==> config.mk <==
export PLATFORM = ihp-sg13g2
export DESIGN_NAME = wavetable_xfade_mv_flat
export DESIGN_NICKNAME = d
export VERILOG_FILES = /design/src/rtl/wavetable_xfade_mv_pkg.sv /design/src/rtl/wavetable_xfade_mv_if.sv /design/src/rtl/wavetable_rom_dp.sv /design/src/rtl/wavetable_xfade_mv.sv /design/src/flat_wrapper.sv
export SDC_FILE = /design/constraint.sdc
export NUM_CORES = 1
export LEC_CHECK = 0
export BUFFER_PORTS_ARGS = -buffer_cell sg13g2_buf_1
export CORE_AREA = 20 20 208 211
export DETAILED_ROUTE_END_ITERATION = 10
export DIE_AREA = 0 0 228 231
export PLACE_DENSITY = 0.82
export SLEW_MARGIN = 30
export SYNTH_ARGS = -nofsm -noshare
export SYNTH_HDL_FRONTEND = slang
export SYNTH_SLANG_ARGS = --single-unit
==> constraint.sdc <==
create_clock -name clk -period 2.7 [get_ports clk]
set_input_delay 0.81 -clock clk [delete_from_list [all_inputs] [get_ports clk]]
set_output_delay 0.81 -clock clk [all_outputs]
set_load 0.03 [all_outputs]
==> src/rtl/wavetable_xfade_mv_pkg.sv <==
// Shared widths, mirror-mode encodings and mode decoding for the wavetable
// crossfade generator.
package wavetable_pkg;

  localparam int SAMPLE_W = 8;
  localparam int PHASE_W  = 7;
  localparam int WFM_W    = 8;
  localparam int FACTOR_W = 8;
  localparam int VOICES   = 4;
  localparam int VID_W    = (VOICES > 1) ? $clog2(VOICES) : 1;

  typedef enum logic [1:0] {
    MIR_ODD    = 2'd0,
    MIR_EVEN   = 2'd1,
    MIR_REPEAT = 2'd2
  } mirror_e;

  // The unused encoding 3 behaves as odd symmetry.
  function automatic mirror_e decode_mirror(input logic [1:0] mode);
    return (mode == 2'd3) ? MIR_ODD : mirror_e'(mode);
  endfunction

endpackage

==> src/rtl/wavetable_xfade_mv_if.sv <==
// Beat-in / sample-out bundle between the NCO, the generator and the mixer.
interface wavetable_xfade_mv_if #(
  parameter int SAMPLE_W = wavetable_pkg::SAMPLE_W,
  parameter int PHASE_W  = wavetable_pkg::PHASE_W,
  parameter int WFM_W    = wavetable_pkg::WFM_W,
  parameter int FACTOR_W = wavetable_pkg::FACTOR_W,
  parameter int VOICES   = wavetable_pkg::VOICES
);
  import wavetable_pkg::*;

  localparam int VID_W = (VOICES > 1) ? $clog2(VOICES) : 1;

  logic                phase_dv;
  logic [PHASE_W-1:0]  phase;
  logic [VID_W-1:0]    voice_in;
  logic [WFM_W-1:0]    wfm_num_l;
  logic [WFM_W-1:0]    wfm_num_r;
  logic [FACTOR_W-1:0] factor;
  logic [1:0]          mirror_mode;

  logic [SAMPLE_W-1:0] sample_out;
  logic                sample_out_dv;
  logic [VID_W-1:0]    voice_out;
  logic                frame_dv;

  modport master (
    output phase_dv, phase, voice_in, wfm_num_l, wfm_num_r, factor, mirror_mode,
    input  sample_out, sample_out_dv, voice_out, frame_dv
  );

  modport slave (
    input  phase_dv, phase, voice_in, wfm_num_l, wfm_num_r, factor, mirror_mode,
    output sample_out, sample_out_dv, voice_out, frame_dv
  );

endinterface

==> src/rtl/wavetable_rom_dp.sv <==
// Dual-port synchronous wavetable ROM, one half-period per waveform.
// Table 0 is a ramp (4*i), table 1 a constant 200, all others silent.
module wavetable_rom_dp #(
  parameter int SAMPLE_W = wavetable_pkg::SAMPLE_W,
  parameter int PHASE_W  = wavetable_pkg::PHASE_W,
  parameter int WFM_W    = wavetable_pkg::WFM_W
) (
  input  logic                clk,
  input  logic                re_a,
  input  logic [PHASE_W-2:0]  addr_sample_a,
  input  logic [WFM_W-1:0]    addr_wfm_a,
  output logic [SAMPLE_W-1:0] data_a,
  input  logic                re_b,
  input  logic [PHASE_W-2:0]  addr_sample_b,
  input  logic [WFM_W-1:0]    addr_wfm_b,
  output logic [SAMPLE_W-1:0] data_b
);

  function automatic logic [SAMPLE_W-1:0] table_word(input logic [WFM_W-1:0]   wfm,
                                                     input logic [PHASE_W-2:0] idx);
    logic [SAMPLE_W-1:0] word;
    word = '0;
    if (wfm == WFM_W'(0)) begin
      word = SAMPLE_W'({idx, 2'b00});
    end else if (wfm == WFM_W'(1)) begin
      word = SAMPLE_W'(200);
    end
    return word;
  endfunction

  always_ff @(posedge clk) begin
    if (re_a) data_a <= table_word(addr_wfm_a, addr_sample_a);
    if (re_b) data_b <= table_word(addr_wfm_b, addr_sample_b);
  end

endmodule

==> src/rtl/wavetable_xfade_mv.sv <==
// Three-stage voice-tagged wavetable generator: table read with symmetry
// folding, per-side weighting, then sum-and-scale to the output sample.
module wavetable_xfade_mv #(
  parameter int SAMPLE_W = wavetable_pkg::SAMPLE_W,
  parameter int PHASE_W  = wavetable_pkg::PHASE_W,
  parameter int WFM_W    = wavetable_pkg::WFM_W,
  parameter int FACTOR_W = wavetable_pkg::FACTOR_W,
  parameter int VOICES   = wavetable_pkg::VOICES
) (
  input logic                  clk,
  input logic                  rst_n,
  wavetable_xfade_mv_if.slave  bus
);
  import wavetable_pkg::*;

  localparam int VID_W = (VOICES > 1) ? $clog2(VOICES) : 1;
  localparam int IDX_W = PHASE_W - 1;
  localparam int PL_W  = FACTOR_W + SAMPLE_W + 1;
  localparam int PR_W  = FACTOR_W + SAMPLE_W;

  mirror_e             mode_in;
  logic                half_in;
  logic [IDX_W-1:0]    idx_in;
  logic [IDX_W-1:0]    rom_addr;
  logic [SAMPLE_W-1:0] rom_l, rom_r;

  // Odd and even symmetry read the second half-period backwards.
  always_comb begin
    mode_in  = decode_mirror(bus.mirror_mode);
    half_in  = bus.phase[PHASE_W-1];
    idx_in   = bus.phase[IDX_W-1:0];
    rom_addr = (half_in && mode_in != MIR_REPEAT) ? ~idx_in : idx_in;
  end

  wavetable_rom_dp #(
    .SAMPLE_W(SAMPLE_W), .PHASE_W(PHASE_W), .WFM_W(WFM_W)
  ) u_rom (
    .clk          (clk),
    .re_a         (bus.phase_dv),
    .addr_sample_a(rom_addr),
    .addr_wfm_a   (bus.wfm_num_l),
    .data_a       (rom_l),
    .re_b         (bus.phase_dv),
    .addr_sample_b(rom_addr),
    .addr_wfm_b   (bus.wfm_num_r),
    .data_b       (rom_r)
  );

  logic                s1_valid, s1_half;
  mirror_e             s1_mode;
  logic [FACTOR_W-1:0] s1_factor;
  logic [VID_W-1:0]    s1_voice;

  always_ff @(posedge clk or negedge rst_n) begin
    if (!rst_n) begin
      s1_valid  <= 1'b0;
      s1_half   <= 1'b0;
      s1_mode   <= MIR_ODD;
      s1_factor <= '0;
      s1_voice  <= '0;
    end else begin
      s1_valid <= bus.phase_dv;
      if (bus.phase_dv) begin
        s1_half   <= half_in;
        s1_mode   <= mode_in;
        s1_factor <= bus.factor;
        s1_voice  <= bus.voice_in;
      end
    end
  end

  logic                invert;
  logic [SAMPLE_W-1:0] sl, sr;
  logic [FACTOR_W:0]   wl;
  logic [PL_W-1:0]     pl_next;
  logic [PR_W-1:0]     pr_next;

  // Odd symmetry flips the second half about full scale; ~x == max - x.
  always_comb begin
    invert  = s1_half && (s1_mode == MIR_ODD);
    sl      = invert ? ~rom_l : rom_l;
    sr      = invert ? ~rom_r : rom_r;
    wl      = {1'b1, {FACTOR_W{1'b0}}} - {1'b0, s1_factor};
    pl_next = PL_W'(wl) * PL_W'(sl);
    pr_next = PR_W'(s1_factor) * PR_W'(sr);
  end

  logic             s2_valid;
  logic [PL_W-1:0]  s2_pl;
  logic [PR_W-1:0]  s2_pr;
  logic [VID_W-1:0] s2_voice;

  always_ff @(posedge clk or negedge rst_n) begin
    if (!rst_n) begin
      s2_valid <= 1'b0;
      s2_pl    <= '0;
      s2_pr    <= '0;
      s2_voice <= '0;
    end else begin
      s2_valid <= s1_valid;
      if (s1_valid) begin
        s2_pl    <= pl_next;
        s2_pr    <= pr_next;
        s2_voice <= s1_voice;
      end
    end
  end

  logic [PL_W-1:0] sum;
  assign sum = s2_pl + PL_W'(s2_pr);

  // The weights always total 2^FACTOR_W, so the scaled sum fits without clipping.
  always_ff @(posedge clk or negedge rst_n) begin
    if (!rst_n) begin
      bus.sample_out    <= '0;
      bus.sample_out_dv <= 1'b0;
      bus.voice_out     <= '0;
      bus.frame_dv      <= 1'b0;
    end else begin
      bus.sample_out_dv <= s2_valid;
      bus.frame_dv      <= s2_valid && (s2_voice == VID_W'(VOICES - 1));
      if (s2_valid) begin
        bus.sample_out <= SAMPLE_W'(sum >> FACTOR_W);
        bus.voice_out  <= s2_voice;
      end
    end
  end

endmodule

==> src/flat_wrapper.sv <==
// flat-port wrapper written by rule: the top's interface ports become plain ports
module wavetable_xfade_mv_flat import wavetable_pkg::*;
#(
  parameter int SAMPLE_W = wavetable_pkg::SAMPLE_W,
  parameter int PHASE_W  = wavetable_pkg::PHASE_W,
  parameter int WFM_W    = wavetable_pkg::WFM_W,
  parameter int FACTOR_W = wavetable_pkg::FACTOR_W,
  parameter int VOICES   = wavetable_pkg::VOICES
)
  (clk, rst_n, bus_phase_dv, bus_phase, bus_voice_in, bus_wfm_num_l, bus_wfm_num_r, bus_factor, bus_mirror_mode, bus_sample_out, bus_sample_out_dv, bus_voice_out, bus_frame_dv);
  wavetable_xfade_mv_if #(.SAMPLE_W(SAMPLE_W), .PHASE_W(PHASE_W), .WFM_W(WFM_W), .FACTOR_W(FACTOR_W), .VOICES(VOICES)) bus_i ();
  input logic clk;
  input logic rst_n;
  input wire logic [$bits(bus_i.phase_dv)-1:0] bus_phase_dv;
  input wire logic [$bits(bus_i.phase)-1:0] bus_phase;
  input wire logic [$bits(bus_i.voice_in)-1:0] bus_voice_in;
  input wire logic [$bits(bus_i.wfm_num_l)-1:0] bus_wfm_num_l;
  input wire logic [$bits(bus_i.wfm_num_r)-1:0] bus_wfm_num_r;
  input wire logic [$bits(bus_i.factor)-1:0] bus_factor;
  input wire logic [$bits(bus_i.mirror_mode)-1:0] bus_mirror_mode;
  output wire logic [$bits(bus_i.sample_out)-1:0] bus_sample_out;
  output wire logic [$bits(bus_i.sample_out_dv)-1:0] bus_sample_out_dv;
  output wire logic [$bits(bus_i.voice_out)-1:0] bus_voice_out;
  output wire logic [$bits(bus_i.frame_dv)-1:0] bus_frame_dv;
  assign bus_i.phase_dv = bus_phase_dv;
  assign bus_i.phase = bus_phase;
  assign bus_i.voice_in = bus_voice_in;
  assign bus_i.wfm_num_l = bus_wfm_num_l;
  assign bus_i.wfm_num_r = bus_wfm_num_r;
  assign bus_i.factor = bus_factor;
  assign bus_i.mirror_mode = bus_mirror_mode;
  assign bus_sample_out = bus_i.sample_out;
  assign bus_sample_out_dv = bus_i.sample_out_dv;
  assign bus_voice_out = bus_i.voice_out;
  assign bus_frame_dv = bus_i.frame_dv;
  wavetable_xfade_mv #(.SAMPLE_W(SAMPLE_W), .PHASE_W(PHASE_W), .WFM_W(WFM_W), .FACTOR_W(FACTOR_W), .VOICES(VOICES)) u_core (.clk(clk), .rst_n(rst_n), .bus(bus_i));
endmodule
==> ihp-sg13g2_excerpts/config.mk <==
# Some lines of ihp-sg13g2/config.mk
# A value set with ?= is a default, which the design's own settings replace.
export DONT_USE_CELLS += \
sg13g2_lgcp_1 \
sg13g2_sighold \
sg13g2_slgcp_1 \
sg13g2_dfrbp_2
export IO_PLACER_V ?= Metal2
export IO_PLACER_H ?= Metal3
export CORE_MARGIN ?= 17.5
export PLACE_DENSITY ?= 0.65
export MIN_ROUTING_LAYER    ?= Metal2
export MAX_ROUTING_LAYER    ?= Metal5
==> ihp-sg13g2_excerpts/tech.lef <==
# Some lines of ihp-sg13g2/lef/sg13g2_tech.lef
LAYER Metal2
  TYPE ROUTING ;
  DIRECTION VERTICAL ;
  PITCH 0.48 ;
  WIDTH 0.20 ;
END Metal2
LAYER Metal3
  TYPE ROUTING ;
  DIRECTION HORIZONTAL ;
  PITCH 0.42 ;
  WIDTH 0.20 ;
END Metal3
LAYER Metal4
  TYPE ROUTING ;
  DIRECTION VERTICAL ;
  PITCH 0.48 ;
  WIDTH 0.20 ;
END Metal4
LAYER Metal5
  TYPE ROUTING ;
  DIRECTION HORIZONTAL ;
  PITCH 0.42 ;
  WIDTH 0.20 ;
END Metal5
# Some lines of ihp-sg13g2/lef/sg13g2_stdcell.lef
SITE CoreSite
  CLASS CORE ;
  SIZE 0.48 BY 3.78 ;
END CoreSite
==> ihp-sg13g2_excerpts/setRC.tcl <==
# Some lines of ihp-sg13g2/setRC.tcl
# Resistance in kohm and capacitance in pF, per um of wire. Final timing uses extracted values instead.
set_layer_rc -layer Metal2 -resistance 2.53519E-03 -capacitance 1.69121E-04
set_layer_rc -layer Metal3 -resistance 1.54329E-03 -capacitance 1.82832E-04
set_layer_rc -layer Metal4 -resistance 6.31424E-04 -capacitance 1.66454E-04
set_layer_rc -layer Metal5 -resistance 6.84051E-04 -capacitance 8.57431E-05
set_wire_rc -signal -resistance 2.07259E-03 -capacitance 1.73072E-04
set_wire_rc -clock -resistance 2.48603E-03 -capacitance 1.44812E-04
==> ihp-sg13g2_excerpts/cells.lib <==
/* Excerpt of the cell library that the flow read, with its values unchanged. It holds, for a
   selection of cell families, the type with the most instances after synthesis of the first run.
   Some cells of the worst setup path after layout of the first run are included. Some of that
   path's arcs have their delay table, with only the index points near the path's slews and loads.
   Of an arc's conditions, only those that set its delay on the path are kept. The other tables are
   samples, cut to their first index points. Everything else is left out. */
/* ihp-sg13g2/lib/sg13g2_stdcell_typ_1p20V_25C.lib */
library (sg13g2_stdcell_typ_1p20V_25C) {
  delay_model : table_lookup;
  capacitive_load_unit (1,pf);
  leakage_power_unit : "1pW";
  time_unit : "1ns";
  voltage_unit : "1V";
  nom_temperature : 25;
  nom_voltage : 1.2;
  operating_conditions (sg13g2_stdcell_typ_1p20V_25C) {
    process : 1;
    temperature : 25;
    voltage : 1.2;
  }
  power_lut_template (POWER_7x7ds1) {
    variable_1 : input_transition_time;
    variable_2 : total_output_net_capacitance;
  }
  lu_table_template (TIMING_DELAY_7x7ds1) {
    variable_1 : input_net_transition;
    variable_2 : total_output_net_capacitance;
  }
  cell (sg13g2_a21oi_1) {
    area : 9.072;
    cell_leakage_power : 114.477;
    pin (Y) {
      direction : "output";
      function : "!((A1*A2)+B1)";
    }
    pin (A1) {
      direction : "input";
      capacitance : 0.00301392;
    }
    pin (A2) {
      direction : "input";
      capacitance : 0.00304949;
    }
    pin (B1) {
      direction : "input";
      capacitance : 0.00287829;
    }
  }
  cell (sg13g2_a221oi_1) {
    area : 14.5152;
    pin (Y) {
      direction : "output";
      function : "!((A1*A2)+(B1*B2)+C1)";
      timing () {
        related_pin : "C1";
        timing_sense : negative_unate;
        timing_type : combinational;
        when : "(!A1 * !A2 * B1 * !B2)";
        cell_rise (TIMING_DELAY_7x7ds1) {
          index_1 ("0.0186, 0.0966, 0.174");
          index_2 ("0.001, 0.0234");
          values ( \
            "0.0608354, 0.227885", \
            "0.0892334, 0.26018", \
            "0.109292, 0.292247" \
          );
        }
      }
    }
    pin (A1) {
      direction : "input";
      capacitance : 0.00296655;
    }
    pin (A2) {
      direction : "input";
      capacitance : 0.00300247;
    }
    pin (B1) {
      direction : "input";
      capacitance : 0.00292453;
    }
    pin (B2) {
      direction : "input";
      capacitance : 0.00302059;
    }
    pin (C1) {
      direction : "input";
      capacitance : 0.0028559;
    }
  }
  cell (sg13g2_buf_1) {
    area : 7.2576;
    pin (X) {
      direction : "output";
      function : "A";
      timing () {
        related_pin : "A";
        timing_sense : positive_unate;
        timing_type : combinational;
        cell_rise (TIMING_DELAY_7x7ds1) {
          index_1 ("0.0186, 0.0966, 0.174, 0.3294");
          index_2 ("0.001, 0.0234, 0.039");
          values ( \
            "0.0497009, 0.115315, 0.158891", \
            "0.0829743, 0.149228, 0.192875", \
            "0.103788, 0.170779, 0.214343", \
            "0.132908, 0.202704, 0.246186" \
          );
        }
      }
    }
    pin (A) {
      direction : "input";
      capacitance : 0.00226339;
    }
  }
  cell (sg13g2_nand2_1) {
    area : 7.2576;
    cell_leakage_power : 81.2456;
    pin (Y) {
      direction : "output";
      function : "!(A*B)";
      internal_power () {
        related_pin : "B";
        rise_power (POWER_7x7ds1) {
          index_1 ("0.0186, 0.0966");
          index_2 ("0.001, 0.0234, 0.039");
          values ( \
            "0.00191815, 0.00206323, 0.00203896", \
            "0.00176814, 0.00192937, 0.00193448" \
          );
        }
      }
    }
    pin (A) {
      direction : "input";
      capacitance : 0.00288593;
    }
    pin (B) {
      direction : "input";
      capacitance : 0.00297812;
    }
  }
  cell (sg13g2_nor2_1) {
    area : 7.2576;
    cell_leakage_power : 82.9235;
    pin (Y) {
      direction : "output";
      function : "!(A+B)";
      timing () {
        related_pin : "A";
        timing_sense : negative_unate;
        timing_type : combinational;
        cell_fall (TIMING_DELAY_7x7ds1) {
          index_1 ("0.0186, 0.0966");
          index_2 ("0.001, 0.0234");
          values ( \
            "0.025147, 0.0766595", \
            "0.0514367, 0.123247" \
          );
        }
      }
    }
    pin (A) {
      direction : "input";
      capacitance : 0.00304068;
    }
    pin (B) {
      direction : "input";
      capacitance : 0.00291906;
    }
  }
  cell (sg13g2_o21ai_1) {
    area : 9.072;
    cell_leakage_power : 126.64;
    pin (Y) {
      direction : "output";
      function : "!((A1+A2)*B1)";
      internal_power () {
        related_pin : "B1";
        rise_power (POWER_7x7ds1) {
          index_1 ("0.0186, 0.0966");
          index_2 ("0.001, 0.0234");
          values ( \
            "0.00172614, 0.00224959", \
            "0.00156982, 0.00200902" \
          );
        }
      }
    }
    pin (A1) {
      direction : "input";
      capacitance : 0.00337155;
    }
    pin (A2) {
      direction : "input";
      capacitance : 0.0033406;
    }
    pin (B1) {
      direction : "input";
      capacitance : 0.00320963;
    }
  }
  cell (sg13g2_or2_2) {
    area : 10.8864;
    pin (X) {
      direction : "output";
      function : "(A+B)";
      timing () {
        related_pin : "A";
        timing_sense : positive_unate;
        timing_type : combinational;
        cell_fall (TIMING_DELAY_7x7ds1) {
          index_1 ("0.0186, 0.0966");
          index_2 ("0.001, 0.0468, 0.078");
          values ( \
            "0.120569, 0.199018, 0.236608", \
            "0.151225, 0.230196, 0.268125" \
          );
        }
      }
    }
    pin (A) {
      direction : "input";
      capacitance : 0.00245609;
    }
    pin (B) {
      direction : "input";
      capacitance : 0.00228363;
    }
  }
  cell (sg13g2_xor2_1) {
    area : 14.5152;
    pin (X) {
      direction : "output";
      function : "(A^B)";
      timing () {
        related_pin : "B";
        timing_sense : positive_unate;
        timing_type : combinational;
        when : "!A";
        cell_rise (TIMING_DELAY_7x7ds1) {
          index_1 ("0.0186, 0.0966, 0.174");
          index_2 ("0.001, 0.0234");
          values ( \
            "0.0748588, 0.203347", \
            "0.106176, 0.236836", \
            "0.127468, 0.258204" \
          );
        }
      }
    }
    pin (A) {
      direction : "input";
      capacitance : 0.00574527;
    }
    pin (B) {
      direction : "input";
      capacitance : 0.00513561;
    }
  }
}
; ---- Word level (Yosys, flattened, before mapping)
; Index checks and enable logic that the tools add are counted.
[totals]
regBits = 77
latchBits = 0
ramBits = 0
rom_bits = 0
inputBits = 38
output_inout_bits = 12
wordCells = 43
mem_count = 0
[op_classes]
addsub = 2
multipliers = 2
n_div = 0
magnitude_cmp = 0
n_eq_ne = 5
shift = 0
mux = 8
bitwise = 3
n_reduce_logical = 6
[ops]
columns = op, count
row1 = $mux W8, 6
row2 = $add A16 B16 Y16, 1
row3 = $eq A8 B1 Y1 const B, 2
row4 = $logic_not A8 Y1, 2
row5 = $mul A8 B8 Y16, 1
row6 = $mul A9 B8 Y16, 1
row7 = $not A8 Y8, 2
row8 = $sub A9 B8 Y9 const A, 1
row9 = $mux W6, 1
row10 = $not A6 Y6, 1
row11 = $eq A2 B2 Y1 const B, 2
row12 = $logic_and A1 B1 Y1, 3
row13 = $logic_not A2 Y1, 1
row14 = $mux W2, 1
row15 = $ne A2 B2 Y1 const B, 1

; ---- Logic depth before layout (Yosys ltp)
; Gate-level depths: netlist of the first run.
[logic_depth]
word_depth = 6
ltp_mapped = 24

; ---- Modules after synthesis
; Synthesis of the first run repeated with hierarchy kept, for this count alone.
[hier_totals]
cells_unflattened = 1622
hier_area_um2 = 19202.1
[modules_own_cells]
columns = module, instances, cells_each, area_per_inst_um2, seq_area_each_um2
row1 = wavetable_xfade_mv, 1, 1557, 18111.6, 2988.3
row2 = wavetable_rom_dp, 1, 65, 1090.5, 587.9

; ---- Worst setup path before layout of the first run
; No wires, ideal clock.
[synth_path]
path_type = register to register
startpoint = reg u_core.s1_factor[1]
endpoint = reg u_core.s2_pl[14]
setup_ns = 0.132
arrival_time_ns = 2.589
required_time_ns = 2.568
setup_slack_ns = -0.022
path_stages_with_launch = 22
path_cell_list = dfrbpq_1 buf_8 nor4_2 buf_8 a21oi_1 buf_4 a221oi_1 a21oi_2 or4_1 buf_4 nand2_1 xnor2_1 xnor2_1 xor2_1 xnor2_1 nand2_2 a221oi_1 buf_2 o21ai_1 a221oi_1 xnor2_1 a21oi_1
[synth_between]
elab_chain_len = 2
[synth_lines]
columns = element, line_no
row1 = from (decl), wavetable_xfade_mv.sv:51  ; logic [FACTOR_W-1:0] s1_factor;
row2 = from (signal assigned), wavetable_xfade_mv.sv:66  ; s1_factor <= bus.factor;
row3 = $sub A9 B8 Y9, wavetable_xfade_mv.sv:83  ; wl = {1'b1, {FACTOR_W{1'b0}}} - {1'b0, s1_factor};
row4 = $mul A9 B8 Y16, wavetable_xfade_mv.sv:84  ; pl_next = PL_W'(wl) * PL_W'(sl);
row5 = to (signal assigned), wavetable_xfade_mv.sv:102  ; s2_pl <= pl_next;
row6 = to (decl), wavetable_xfade_mv.sv:89  ; logic [PL_W-1:0] s2_pl;
; Every way passes these cells.
; A chain may end at the register's enable or synchronous reset.

; ---- Worst setup path after layout of the first run
[layout_path]
startpoint = reg u_core.s1_mode[0]
endpoint = reg u_core.s2_pl[14]
[layout_between]
elab_chain_len = 4
[layout_lines]
columns = element, line_no
row1 = from (decl), wavetable_xfade_mv.sv:50  ; mirror_e s1_mode;
row2 = from (signal assigned), wavetable_xfade_mv.sv:65  ; s1_mode <= mode_in;
row3 = $logic_not A2 Y1, wavetable_xfade_mv.sv:80  ; invert = s1_half && (s1_mode == MIR_ODD);
row4 = $logic_and A1 B1 Y1, wavetable_xfade_mv.sv:80
row5 = $mux W8, wavetable_xfade_mv.sv:81  ; sl = invert ? ~rom_l : rom_l;
row6 = $mul A9 B8 Y16, wavetable_xfade_mv.sv:84
; Every way passes these cells.

; ---- Cells and area after synthesis of the first run, for the excerpt's cell types
[synth_cell_usage]
columns = cell_type, count, total_area_um2
row1 = nand2_1, 192, 1393.5
row2 = o21ai_1, 181, 1642.0
row3 = a21oi_1, 151, 1369.9
row4 = nor2_1, 135, 979.8
row5 = buf_1, 95, 689.5
row6 = xor2_1, 45, 653.2
row7 = a221oi_1, 27, 391.9
row8 = types not in the excerpt (35), 799, 12067.8
row9 = all cells, 1625, 19187.5

; ---- Cell delays on the worst setup path of the routed design of the first run
; Extracted parasitics: loads include the wires, and delays are computed at the effective capacitance, not at the whole load.
[layout_launch]
path_type = register to register
launch_clock_arrival_ns = 0.2946
[layout_path_arcs]
columns = cell_type, arc, edge_in_out, wire_delay_in_ns, in_slew_ns, output_load_pF, arc_delay_ns
row1 = dfrbpq_2, CLK -> Q, rise -> fall, 0.0000, 0.0274, 0.0139, 0.1885
row2 = or2_2, A -> X, fall -> fall, 0.0001, 0.0344, 0.0346, 0.1838
row3 = buf_4, A -> X, fall -> fall, 0.0005, 0.0812, 0.0333, 0.1150
row4 = o21ai_1, A2 -> Y, fall -> rise, 0.0003, 0.0403, 0.0163, 0.1756
row5 = buf_1, A -> X, rise -> rise, 0.0002, 0.1896, 0.0062, 0.1224
row6 = nand2_1, A -> Y, rise -> fall, 0.0001, 0.0403, 0.0166, 0.1057
row7 = o21ai_1, A1 -> Y, fall -> rise, 0.0001, 0.1055, 0.0065, 0.1370
row8 = a22oi_1, B1 -> Y, rise -> fall, 0.0001, 0.1023, 0.0222, 0.1663
row9 = a21oi_1, A2 -> Y, fall -> rise, 0.0005, 0.1513, 0.0128, 0.1714
row10 = xnor2_1, A -> Y, rise -> rise, 0.0002, 0.1370, 0.0086, 0.1389
row11 = xnor2_1, A -> Y, rise -> rise, 0.0001, 0.1056, 0.0108, 0.1440
row12 = xor2_1, B -> X, rise -> rise, 0.0001, 0.1248, 0.0093, 0.1624
row13 = xnor2_1, A -> Y, rise -> rise, 0.0002, 0.1114, 0.0161, 0.1788
row14 = buf_1, A -> X, rise -> rise, 0.0001, 0.1685, 0.0046, 0.1129
row15 = nor2_1, A -> Y, rise -> fall, 0.0000, 0.0338, 0.0071, 0.0454
row16 = a221oi_1, C1 -> Y, fall -> rise, 0.0000, 0.0590, 0.0086, 0.1325
row17 = buf_1, A -> X, rise -> rise, 0.0001, 0.1712, 0.0087, 0.1261
row18 = o21ai_1, A2 -> Y, rise -> fall, 0.0000, 0.0485, 0.0044, 0.0632
row19 = a221oi_1, A1 -> Y, fall -> rise, 0.0000, 0.0469, 0.0095, 0.1931
row20 = xnor2_1, B -> Y, rise -> rise, 0.0000, 0.1865, 0.0045, 0.1348
row21 = a21oi_1, A2 -> Y, rise -> fall, 0.0000, 0.0922, 0.0022, 0.0764
[layout_capture]
arrival_time_ns = 3.1720
required_time_ns = 2.8740
setup_slack_ns = -0.2979

==> flow_metrics.tcl, run 1 <==
set metrics [dict create \
    synth_area_leaders "dfrbpq_1, xnor2_1, o21ai_1" \
    cts_sinks 72 \
    synth_cell_types 42 \
    violations "fanout limit, setup timing" \
    hold_viol 0 \
    critPathBufInv 4 \
    start_util_pct 55.2 \
    cts_hold_buf 0 \
    fmax_mhz 334 \
    grt_pass1_vias 11800 \
    drc 0 \
    rsz0062_at_grt "true" \
    metal3_length_um 19900 \
    grt-ovfl-total 0 \
    coreArea_um2 34800 \
    n_fill_cell 1813 \
    vias_per_cell 6.45 \
    cts_tree "done" \
    grt_first_pass_wirelength_um 74500 \
    crit_top_cell "xnor2_1" \
    cp_top_family "compound AO/OA/AOI/OAI gates" \
    power_density_nw_per_um2 275 \
    synth.most_common_cell "nand2_1" \
    layout_min_cycle_time_ps 3000 \
    avgSynthCellArea_um2 11.8 \
    yosys.area.top_type "dfrbpq_1" \
    drive_gt1_share_pct 9.83 \
    start_kind "flop" \
    critPathKind "flop to flop" \
    antenna_found_initial 0 \
    tns_ps -3120 \
    die_w_um 228 \
    row_count 49 \
    wl_metal4_um 5490 \
    drv_cap 0 \
    cts_root_buffer "buf_8" \
    hold_ws_ps 277 \
    peakVddDrop_uv 11100 \
    fin_ws_ps -298 \
    dieArea_um2 52700 \
    yosysWarnings 1 \
    clk_pin_slew_ps 30 \
    wirelength_metal2_um 22500 \
    synth-seq-cells 72 \
    status "finished, violations left" \
    fin_cells 2045 \
    worstPathArrival_ps 3170 \
    drtIter0Drc 1136 \
    grt_max_degree 17 \
    maxSlewHeadroom_pct 87.2 \
    syn_area_um2 19200 \
    place_hpwl_um 37900 \
    cp-end-kind "flop" \
    ys.flop_type "dfrbpq_1" \
    gp_congestion 0.572 \
    totalWireLength_um 48200 \
    drv_fanout 1 \
    nets 2077 \
    netlist_instances 1625 \
    dp_cells 1955 \
    path_cells "or2_2 -> buf_4 -> o21ai_1 -> buf_1 -> nand2_1 -> o21ai_1 -> a22oi_1 -> a21oi_1 -> xnor2_1 -> xnor2_1 -> xor2_1 -> xnor2_1 -> buf_1 -> nor2_1 -> a221oi_1 -> buf_1 -> o21ai_1 -> a221oi_1 -> xnor2_1 -> a21oi_1" \
    synth_top_area_share_pct 18.4 \
    die_h_um 231 \
    insertion_delay_ps 300 \
    grtUsageTotal_pct 11.6 \
    boundaryPins 50 \
    total_power_w 0.00628 \
    numPortBuffers 49 \
    wl_per_cell_um 23.5 \
    diodes 0 \
    p_leak_nw 880 \
    numCtsBuffers 17 \
    synthToLayoutAreaGrowth_pct 19.2 \
    worst_pin_slew_ps 321 \
    htree_levels 4 \
    first_pass_iters 5 \
    taps 0 \
    antenna_left 0 \
    critPathMaxFanout 7 \
    reg2reg_slack_ps -300 \
    slowest_delay_ps 190 \
    seq_area_frac_synth_pct 18.4 \
    post-route-period-util_pct 111 \
    synthTopCellsByCount "nand2_1, o21ai_1, a21oi_1, nor2_1, xnor2_1" \
    cp_slowest_cell "dfrbpq_2" \
    finalMaxSlewViolations 0 \
    final_area_um2 22900 \
    fin_skew_ps 5.17 \
    placed_cell_area_um2 21300 \
    hold_path_class "flop to flop" \
    vias 13200 \
    critPathRequiredTime_ps 2870 \
    setup-violations-final 14 \
    clk_path_buf_depth 2 \
]
[logic make-up after synthesis]
logic type	after synthesis	share of synthesized area (%)
multiplexers	39	3.71
AO/OA/AOI/OAI	463	24.3
flip-flops	72	18.4
buffers and inverters	238	11.6
other	1	0.0378
XOR/XNOR	179	13.5
AND/OR/NAND/NOR	633	28.4
[worst register-to-register path, delay by kind of cell, from the launching register on]
kind	cells	stage delay, ps
xor gates and xnor gates	5	750
and+or+nand+nor	3	340
buffers and inverters	4	480
DFF	1	190
AOI/OAI and AO/OA	8	1120
[sequential cells by signal, indices dropped and copies added, names as in the netlist, 2 cells and up]
signal and count:
u_core.bus.sample_out 8, u_core.s2_voice 2, u_core.s2_pl 15, u_core.s1_mode 2, u_core.u_rom.data_b 6, u_core.bus.voice_out 2
u_core.s1_voice 2, u_core.u_rom.data_a 6, u_core.s1_factor 8, u_core.s2_pr 16
[area by class of cell]
class / count / area, µm² / area share, %
repair buffers: 572 / 4540 / 19.9
multi-input cells: 1314 / 13600 / 59.5
tie cells: 12 / 87.1 / 0.381
flip-flops and latches: 72 / 3540 / 15.5
clock inverters: 8 / 43.5 / 0.190
inverters: 50 / 292 / 1.28
clock buffers: 17 / 749 / 3.28
[worst paths after layout]
| kind | start | to | cells past startpoint |
|---|---|---|---|
| worst max-delay path | u_core.s1_mode[0] | u_core.s2_pl[14] | 20 |
| worst max register to register | u_core.s1_mode[0] | u_core.s2_pl[14] | 20 |
| min in group asynchronous | rst_n | u_core.s1_voice[1] | 1 |
| worst min-delay path | u_core.s2_valid | u_core.bus.sample_out_dv | 0 |
| worst min register to register | u_core.s2_valid | u_core.bus.sample_out_dv | 0 |
| max in group asynchronous | rst_n | u_core.s1_factor[3] | 3 |
[metal layers]
layer   global-route usage [%]  vias up  part of all wire [%]
Metal1                       -     6421                     -
Metal2                    29.7     5844                    47
Metal3                    17.3      899                    41
Metal4                   0.885       29                    11
Metal5                       0        -                  0.42
[layout by cell type, fill, tap and decap left out, drive strengths merged]
| cell | n |
|---|---|
| a21o | 52 |
| a21oi | 162 |
| a221oi | 27 |
| a22oi | 41 |
| and2 | 34 |
| and3 | 13 |
| and4 | 3 |
| buf | 589 |
| dfrbpq | 72 |
| inv | 58 |
| mux2 | 39 |
| nand2 | 194 |
| nand2b | 21 |
| nand3 | 75 |
| nand3b | 5 |
| nand4 | 17 |
| nor2 | 139 |
| nor2b | 15 |
| nor3 | 71 |
| nor4 | 17 |
| o21ai | 181 |
| or2 | 23 |
| or3 | 4 |
| or4 | 2 |
| tiehi | 12 |
| xnor2 | 134 |
| xor2 | 45 |
[stage by stage]
stage	utilization [%]	setup WS, ps
2_1_floorplan	-	6.27
4_1_cts	64.1	-151
5_1_grt	65.8	-488
3_5_place_dp	61.2	-340
3_3_place_gp	61.1	-102
6_report	65.8	-298
[what timing repair did]
| item | in CTS | in global routing |
|---|---|---|
| pin swaps | 39 | 71 |
| setup buffers | 23 | 43 |
| endpoints found under the setup margin | 12 | 16 |
| gates resized for setup | 23 | 66 |
[report_power, final]
part / switching [W] / total (W) / internal (W)
logic: 0.00169 / 0.00307 / 0.00138
clock network: 0.000384 / 0.00128 / 0.000895
registers: 0.000151 / 0.00193 / 0.00178
Note: power is estimated with default switching activity, not from simulation.
==> run 2, diff against run 1 <==
--- a/config.mk
+++ b/config.mk
@@ -9,7 +9,7 @@
 export CORE_AREA = 20 20 208 211
 export DETAILED_ROUTE_END_ITERATION = 10
 export DIE_AREA = 0 0 228 231
-export PLACE_DENSITY = 0.82
+export PLACE_DENSITY = 0.79
 export SLEW_MARGIN = 30
 export SYNTH_ARGS = -nofsm -noshare
 export SYNTH_HDL_FRONTEND = slang
==> constraint.sdc (replaced) <==
create_clock -name clk -period 3.37 [get_ports clk]
set_input_delay 1.011 -clock clk [delete_from_list [all_inputs] [get_ports clk]]
set_output_delay 1.011 -clock clk [all_outputs]
set_load 0.03 [all_outputs]
==> flow_metrics.tcl, run 2 (synthesized netlist as in run 1, its figures left out) <==
set metrics [dict create \
    status "finished, violations left" \
    violations "fanout limit" \
    fin_skew_ps 8.90 \
    numCtsBuffers 17 \
    cts_sinks 72 \
    grt-ovfl-total 0 \
    drc 0 \
    vias 11500 \
    place_hpwl_um 34500 \
    critPathMaxFanout 8 \
    critPathKind "flop to flop" \
    boundaryPins 50 \
    metal3_length_um 19400 \
    fmax_mhz 316 \
    taps 0 \
    grt_pass1_vias 10600 \
    wl_per_cell_um 24.9 \
    tns_ps 0 \
    path_cells "or2_1 -> buf_1 -> o21ai_1 -> buf_1 -> nand3_1 -> a21oi_1 -> o21ai_1 -> a221oi_1 -> nand2b_1 -> a22oi_1 -> o21ai_1 -> a21oi_2 -> o21ai_1 -> buf_1 -> a21oi_1 -> a221oi_1 -> nor3_2 -> xnor2_1 -> mux2_1" \
    dp_cells 1648 \
    row_count 49 \
    cts_hold_buf 0 \
    cp-end-kind "flop" \
    die_h_um 231 \
    share_seq_of_total_power_pct 33.6 \
    clk_path_buf_depth 2 \
    numPortBuffers 49 \
    die_w_um 228 \
    dieArea_um2 52700 \
    min_to "u_core.bus.sample_out_dv" \
    wl_metal4_um 3130 \
    cp_slowest_cell "o21ai_1" \
    crit-reg2reg-launch "u_core.s1_mode[0]" \
    grtUsageTotal_pct 10.4 \
    rr_endpoint "u_core.s2_pl[12]" \
    critPathRequiredTime_ps 3550 \
    post-route-period-util_pct 93.9 \
    power_density_nw_per_um2 231 \
    ff2ff_path_depth 19 \
    p_comb_share_pct 44.1 \
    p_switching_w 0.00162 \
    finalMaxSlewViolations 0 \
    slowest_delay_ps 280 \
    first_pass_iters 5 \
    maxSlewHeadroom_pct 86.1 \
    cts_tree "done" \
    fin_cells 1697 \
    p_leak_nw 1030 \
    antenna_left 0 \
    critPathBufInv 3 \
    grt_max_degree 17 \
    worst_pin_slew_ps 348 \
    diodes 0 \
    regArea_um2 3530 \
    cts_root_buffer "buf_8" \
    grt_first_pass_wirelength_um 66300 \
    multi_input_area_um2 13400 \
    worstHoldStart "u_core.s2_valid" \
    cp_top_family "compound AO/OA/AOI/OAI gates" \
    setup-violations-final 0 \
    peakVddDrop_uv 6990 \
    start_kind "flop" \
    total_power_w 0.00458 \
    layout_min_cycle_time_ps 3160 \
    n_fill_cell 1970 \
    p_int_w 0.00296 \
    crit_top_cell "o21ai_1" \
    coreArea_um2 34800 \
    insertion_delay_ps 290 \
    reg_top3 "u_core.s2_pr: 16 flops, u_core.s2_pl: 15 flops" \
    whs_path_depth 0 \
    power_switching_share_pct 35.3 \
    reg2reg_slack_ps 210 \
    wirelength_metal2_um 19700 \
    drv_cap 0 \
    hold_viol 0 \
    totalWireLength_um 42300 \
    regMostFlops "u_core.s2_pr" \
    htree_levels 4 \
    gp_congestion 0.580 \
    clk_pin_slew_ps 30 \
    final_common_cell "buf_1" \
    worstPathArrival_ps 3340 \
    hold_path_class "flop to flop" \
    drv_fanout 1 \
    vias_per_cell 6.79 \
    pwr-share-clk_pct 22.2 \
    post-route-util_pct 57.0 \
    drive_gt1_share_pct 4.71 \
    drtIter0Drc 818 \
    nets 1729 \
    antenna_found_initial 0 \
    synthToLayoutAreaGrowth_pct 3.30 \
    most-common-layout-cells "buf_1, nand2_1, o21ai_1, a21oi_1, xnor2_1" \
    start_util_pct 55.2 \
    largest_register_ffs 16 \
]
[run 2: per-stage QoR]
step	instance area, µm²	hold slack (ps)	worst slack (ps)
2_1_floorplan	19300	191	648
3_3_place_gp	18800	248	196
3_5_place_dp	18800	253	102
4_1_cts	19600	262	87.7
5_1_grt	19800	297	-8.30
6_report	19800	279	206
[run 2: layout make-up]
| class | count | area share, % |
|---|---|---|
| Clock inverter | 8 | 0.220 |
| Clock buffer | 17 | 3.78 |
| Sequential cell | 72 | 17.8 |
| Inverter | 50 | 1.46 |
| Tie cell | 12 | 0.439 |
| Timing Repair Buffer | 224 | 8.46 |
| Multi-Input combinational cell | 1314 | 67.8 |
[run 2: power groups by stage]
stage | Sequential [W] | Combinational (W) | Clock, W
finish | 0.00154 | 0.00202 | 0.00102
global placement | 0.00155 | 0.00190 | 0
floorplan | 0.00153 | 0.00164 | 0
global route | 0.00156 | 0.00222 | 0.00107
CTS | 0.00154 | 0.00197 | 0.00103
detailed placement | 0.00155 | 0.00195 | 0
[run 2: how the worst max path moves through the flow]
| stage | start | endpoint | cells past startpoint |
|---|---|---|---|
| final | u_core.s1_mode[0] | u_core.s2_pl[12] | 19 |
| after floorplan | u_core.s1_factor[1] | u_core.s2_pl[14] | 21 |
| after detailed placement | u_core.s1_mode[0] | u_core.s2_pr[12] | 18 |
| after CTS | u_core.s1_mode[0] | u_core.s2_pl[14] | 17 |
| after global placement | u_core.s1_mode[0] | u_core.s2_pr[12] | 18 |
| after global routing | u_core.s1_mode[0] | u_core.s2_pl[12] | 18 |
[run 2: metal layers]
metal,global-route usage [%],vias to the layer above,part of all wire (%)
Metal1,-,5715,-
Metal2,24.4,5215,46
Metal3,17.4,582,46
Metal4,0.238,16,7.4
Metal5,0.0265,-,0.35
[run 2: what timing repair did]
item                                   4_1_cts  5_1_grt
setup endpoints to repair                    0       12
setup buffers                                0       24
resized for setup                            0        8
endpoints found under the hold margin        0        0
==> run 3, diff against run 2 <==
--- a/config.mk
+++ b/config.mk
@@ -6,9 +6,9 @@
 export NUM_CORES = 1
 export LEC_CHECK = 0
 export BUFFER_PORTS_ARGS = -buffer_cell sg13g2_buf_1
-export CORE_AREA = 20 20 208 211
+export CORE_AREA = 20 20 237 186
 export DETAILED_ROUTE_END_ITERATION = 10
-export DIE_AREA = 0 0 228 231
+export DIE_AREA = 0 0 257 206
 export PLACE_DENSITY = 0.79
 export SLEW_MARGIN = 30
 export SYNTH_ARGS = -nofsm -noshare
==> flow_metrics.tcl, run 3 (synthesized netlist as in run 1, its figures left out) <==
set metrics [dict create \
    status "finished, violations left" \
    violations "fanout limit" \
    finalMaxSlewViolations 0 \
    grtUsageTotal_pct 10.6 \
    vias 11500 \
    cp_top_family "XOR/XNOR gates" \
    cp-end-kind "flop" \
    p_leak_nw 1040 \
    critPathRequiredTime_ps 3560 \
    grt_max_degree 17 \
    layout_min_cycle_time_ps 3220 \
    gp_congestion 0.543 \
    crit-reg2reg-launch "u_core.s1_half" \
    nets 1743 \
    cts_root_buffer "buf_8" \
    n_fill_cell 2046 \
    totalWireLength_um 43800 \
    drive_gt1_share_pct 5.26 \
    slowest_delay_ps 230 \
    diodes 0 \
    grt-ovfl-total 0 \
    wl_per_cell_um 25.6 \
    vias_per_cell 6.72 \
    drv_fanout 1 \
    synthToLayoutAreaGrowth_pct 3.99 \
    multi_input_area_um2 13500 \
    start_kind "flop" \
    worstPathArrival_ps 3410 \
    total_power_w 0.00462 \
    peakVddDrop_uv 7210 \
    metal3_length_um 19300 \
    coreArea_um2 35200 \
    antenna_found_initial 0 \
    hold_path_class "flop to flop" \
    first_pass_iters 5 \
    antenna_left 0 \
    setup-violations-final 0 \
    maxSlewHeadroom_pct 86.0 \
    taps 0 \
    critical_path.startpoint "u_core.s1_half" \
    numPortBuffers 49 \
    worstHoldStart "u_core.s2_valid" \
    fin_skew_ps 6.97 \
    cts_hold_buf 0 \
    drc 0 \
    insertion_delay_ps 300 \
    grt_pass1_vias 10700 \
    regArea_um2 3530 \
    clk_pin_slew_ps 30 \
    critPathBufInv 6 \
    final_common_cell "buf_1" \
    row_count 43 \
    post-route-period-util_pct 95.5 \
    wl_metal4_um 3610 \
    fmax_mhz 311 \
    crit_top_cell "xnor2_1" \
    grt_first_pass_wirelength_um 67600 \
    wirelength_metal2_um 20700 \
    cp_slowest_cell "dfrbpq_1" \
    path_cells "inv_4 -> buf_1 -> buf_1 -> o21ai_1 -> buf_1 -> a221oi_1 -> xnor2_1 -> xor2_1 -> xnor2_1 -> xnor2_1 -> xor2_1 -> xnor2_1 -> nand2_2 -> a221oi_1 -> buf_2 -> buf_1 -> nor3_1 -> nor3_2 -> xnor2_1 -> mux2_1" \
    dieArea_um2 52900 \
    critPathKind "flop to flop" \
    most-common-layout-cells "buf_1, nand2_1, o21ai_1, a21oi_1, xnor2_1" \
    die_h_um 206 \
    largest_register_ffs 16 \
    clk_path_buf_depth 2 \
    cts_tree "done" \
    drtIter0Drc 830 \
    cts_sinks 72 \
    htree_levels 4 \
    hold_viol 0 \
    die_w_um 257 \
    regMostFlops "u_core.s2_pr" \
    worst_pin_slew_ps 350 \
    drv_cap 0 \
    critPathMaxFanout 8 \
    final_area_um2 20000 \
    numCtsBuffers 17 \
    placed_cell_area_um2 18800 \
    reg_top3 "u_core.s2_pr: 16 flops, u_core.s2_pl: 15 flops" \
    power_density_nw_per_um2 231 \
    boundaryPins 50 \
    start_util_pct 54.5 \
    place_hpwl_um 35400 \
]
run 3: worst paths after layout:
path | end | slack (ps) | cells past startpoint
worst max-delay path | u_core.s2_pl[12] | 150 | 20
worst min-delay path | u_core.bus.sample_out_dv | 270 | 0
worst max register to register | u_core.s2_pl[12] | 150 | 20
worst min register to register | u_core.bus.sample_out_dv | 270 | 0
max in group asynchronous | u_core.s2_pr[10] | 1620 | 4
min in group asynchronous | u_core.s2_pl[10] | 1050 | 1
run 3: worst register-to-register path: cells and delay by family, from the launching register on:
| family | cells | stage delay, ps |
|---|---|---|
| AO/OA/AOI/OAI | 3 | 490 |
| flip-flops | 1 | 230 |
| XOR/XNOR | 7 | 1190 |
| AND/OR/NAND/NOR | 3 | 310 |
| multiplexers | 1 | 100 |
| buffers and inverters | 6 | 780 |
run 3: power breakdown:
| part | switching (W) | internal [W] |
|---|---|---|
| logic | 0.00120 | 0.000828 |
| registers | 0.000124 | 0.00142 |
| clock network | 0.000322 | 0.000718 |
run 3: cell type report:
cell class	instances	area share [%]
multi-input combinational	1314	67.5
inverter	50	1.45
tie	12	0.436
timing repair buffer	238	8.97
clock buffer	17	3.76
sequential	72	17.7
clock inverter	8	0.218
run 3: layer usage:
| layer | part of all wire [%] | GRT usage [%] |
|---|---|---|
| Metal5 | 0.30 | 0 |
| Metal4 | 8.2 | 0.456 |
| Metal2 | 47 | 25.5 |
| Metal3 | 44 | 17.4 |
run 3: what timing repair did:
item / in CTS / in global routing
setup buffers: 0 / 33
hold endpoints to repair: 0 / 0
endpoints found under the setup margin: 0 / 11
resized for setup: 0 / 15
run 3: per-stage QoR:
step | setup WS (ps) | setup TNS, ps | hold slack [ps] | util [%] | std cells
5_1_grt | -44.9 | -76.1 | 274 | 56.7 | 1711
2_1_floorplan | 648 | 0 | 191 | - | 1636
4_1_cts | 34.8 | 0 | 265 | 55.8 | 1678
3_5_place_dp | 40.1 | 0 | 257 | 53.6 | 1653
6_report | 152 | 0 | 269 | 56.7 | 1711
3_3_place_gp | 136 | 0 | 246 | 53.6 | 1653
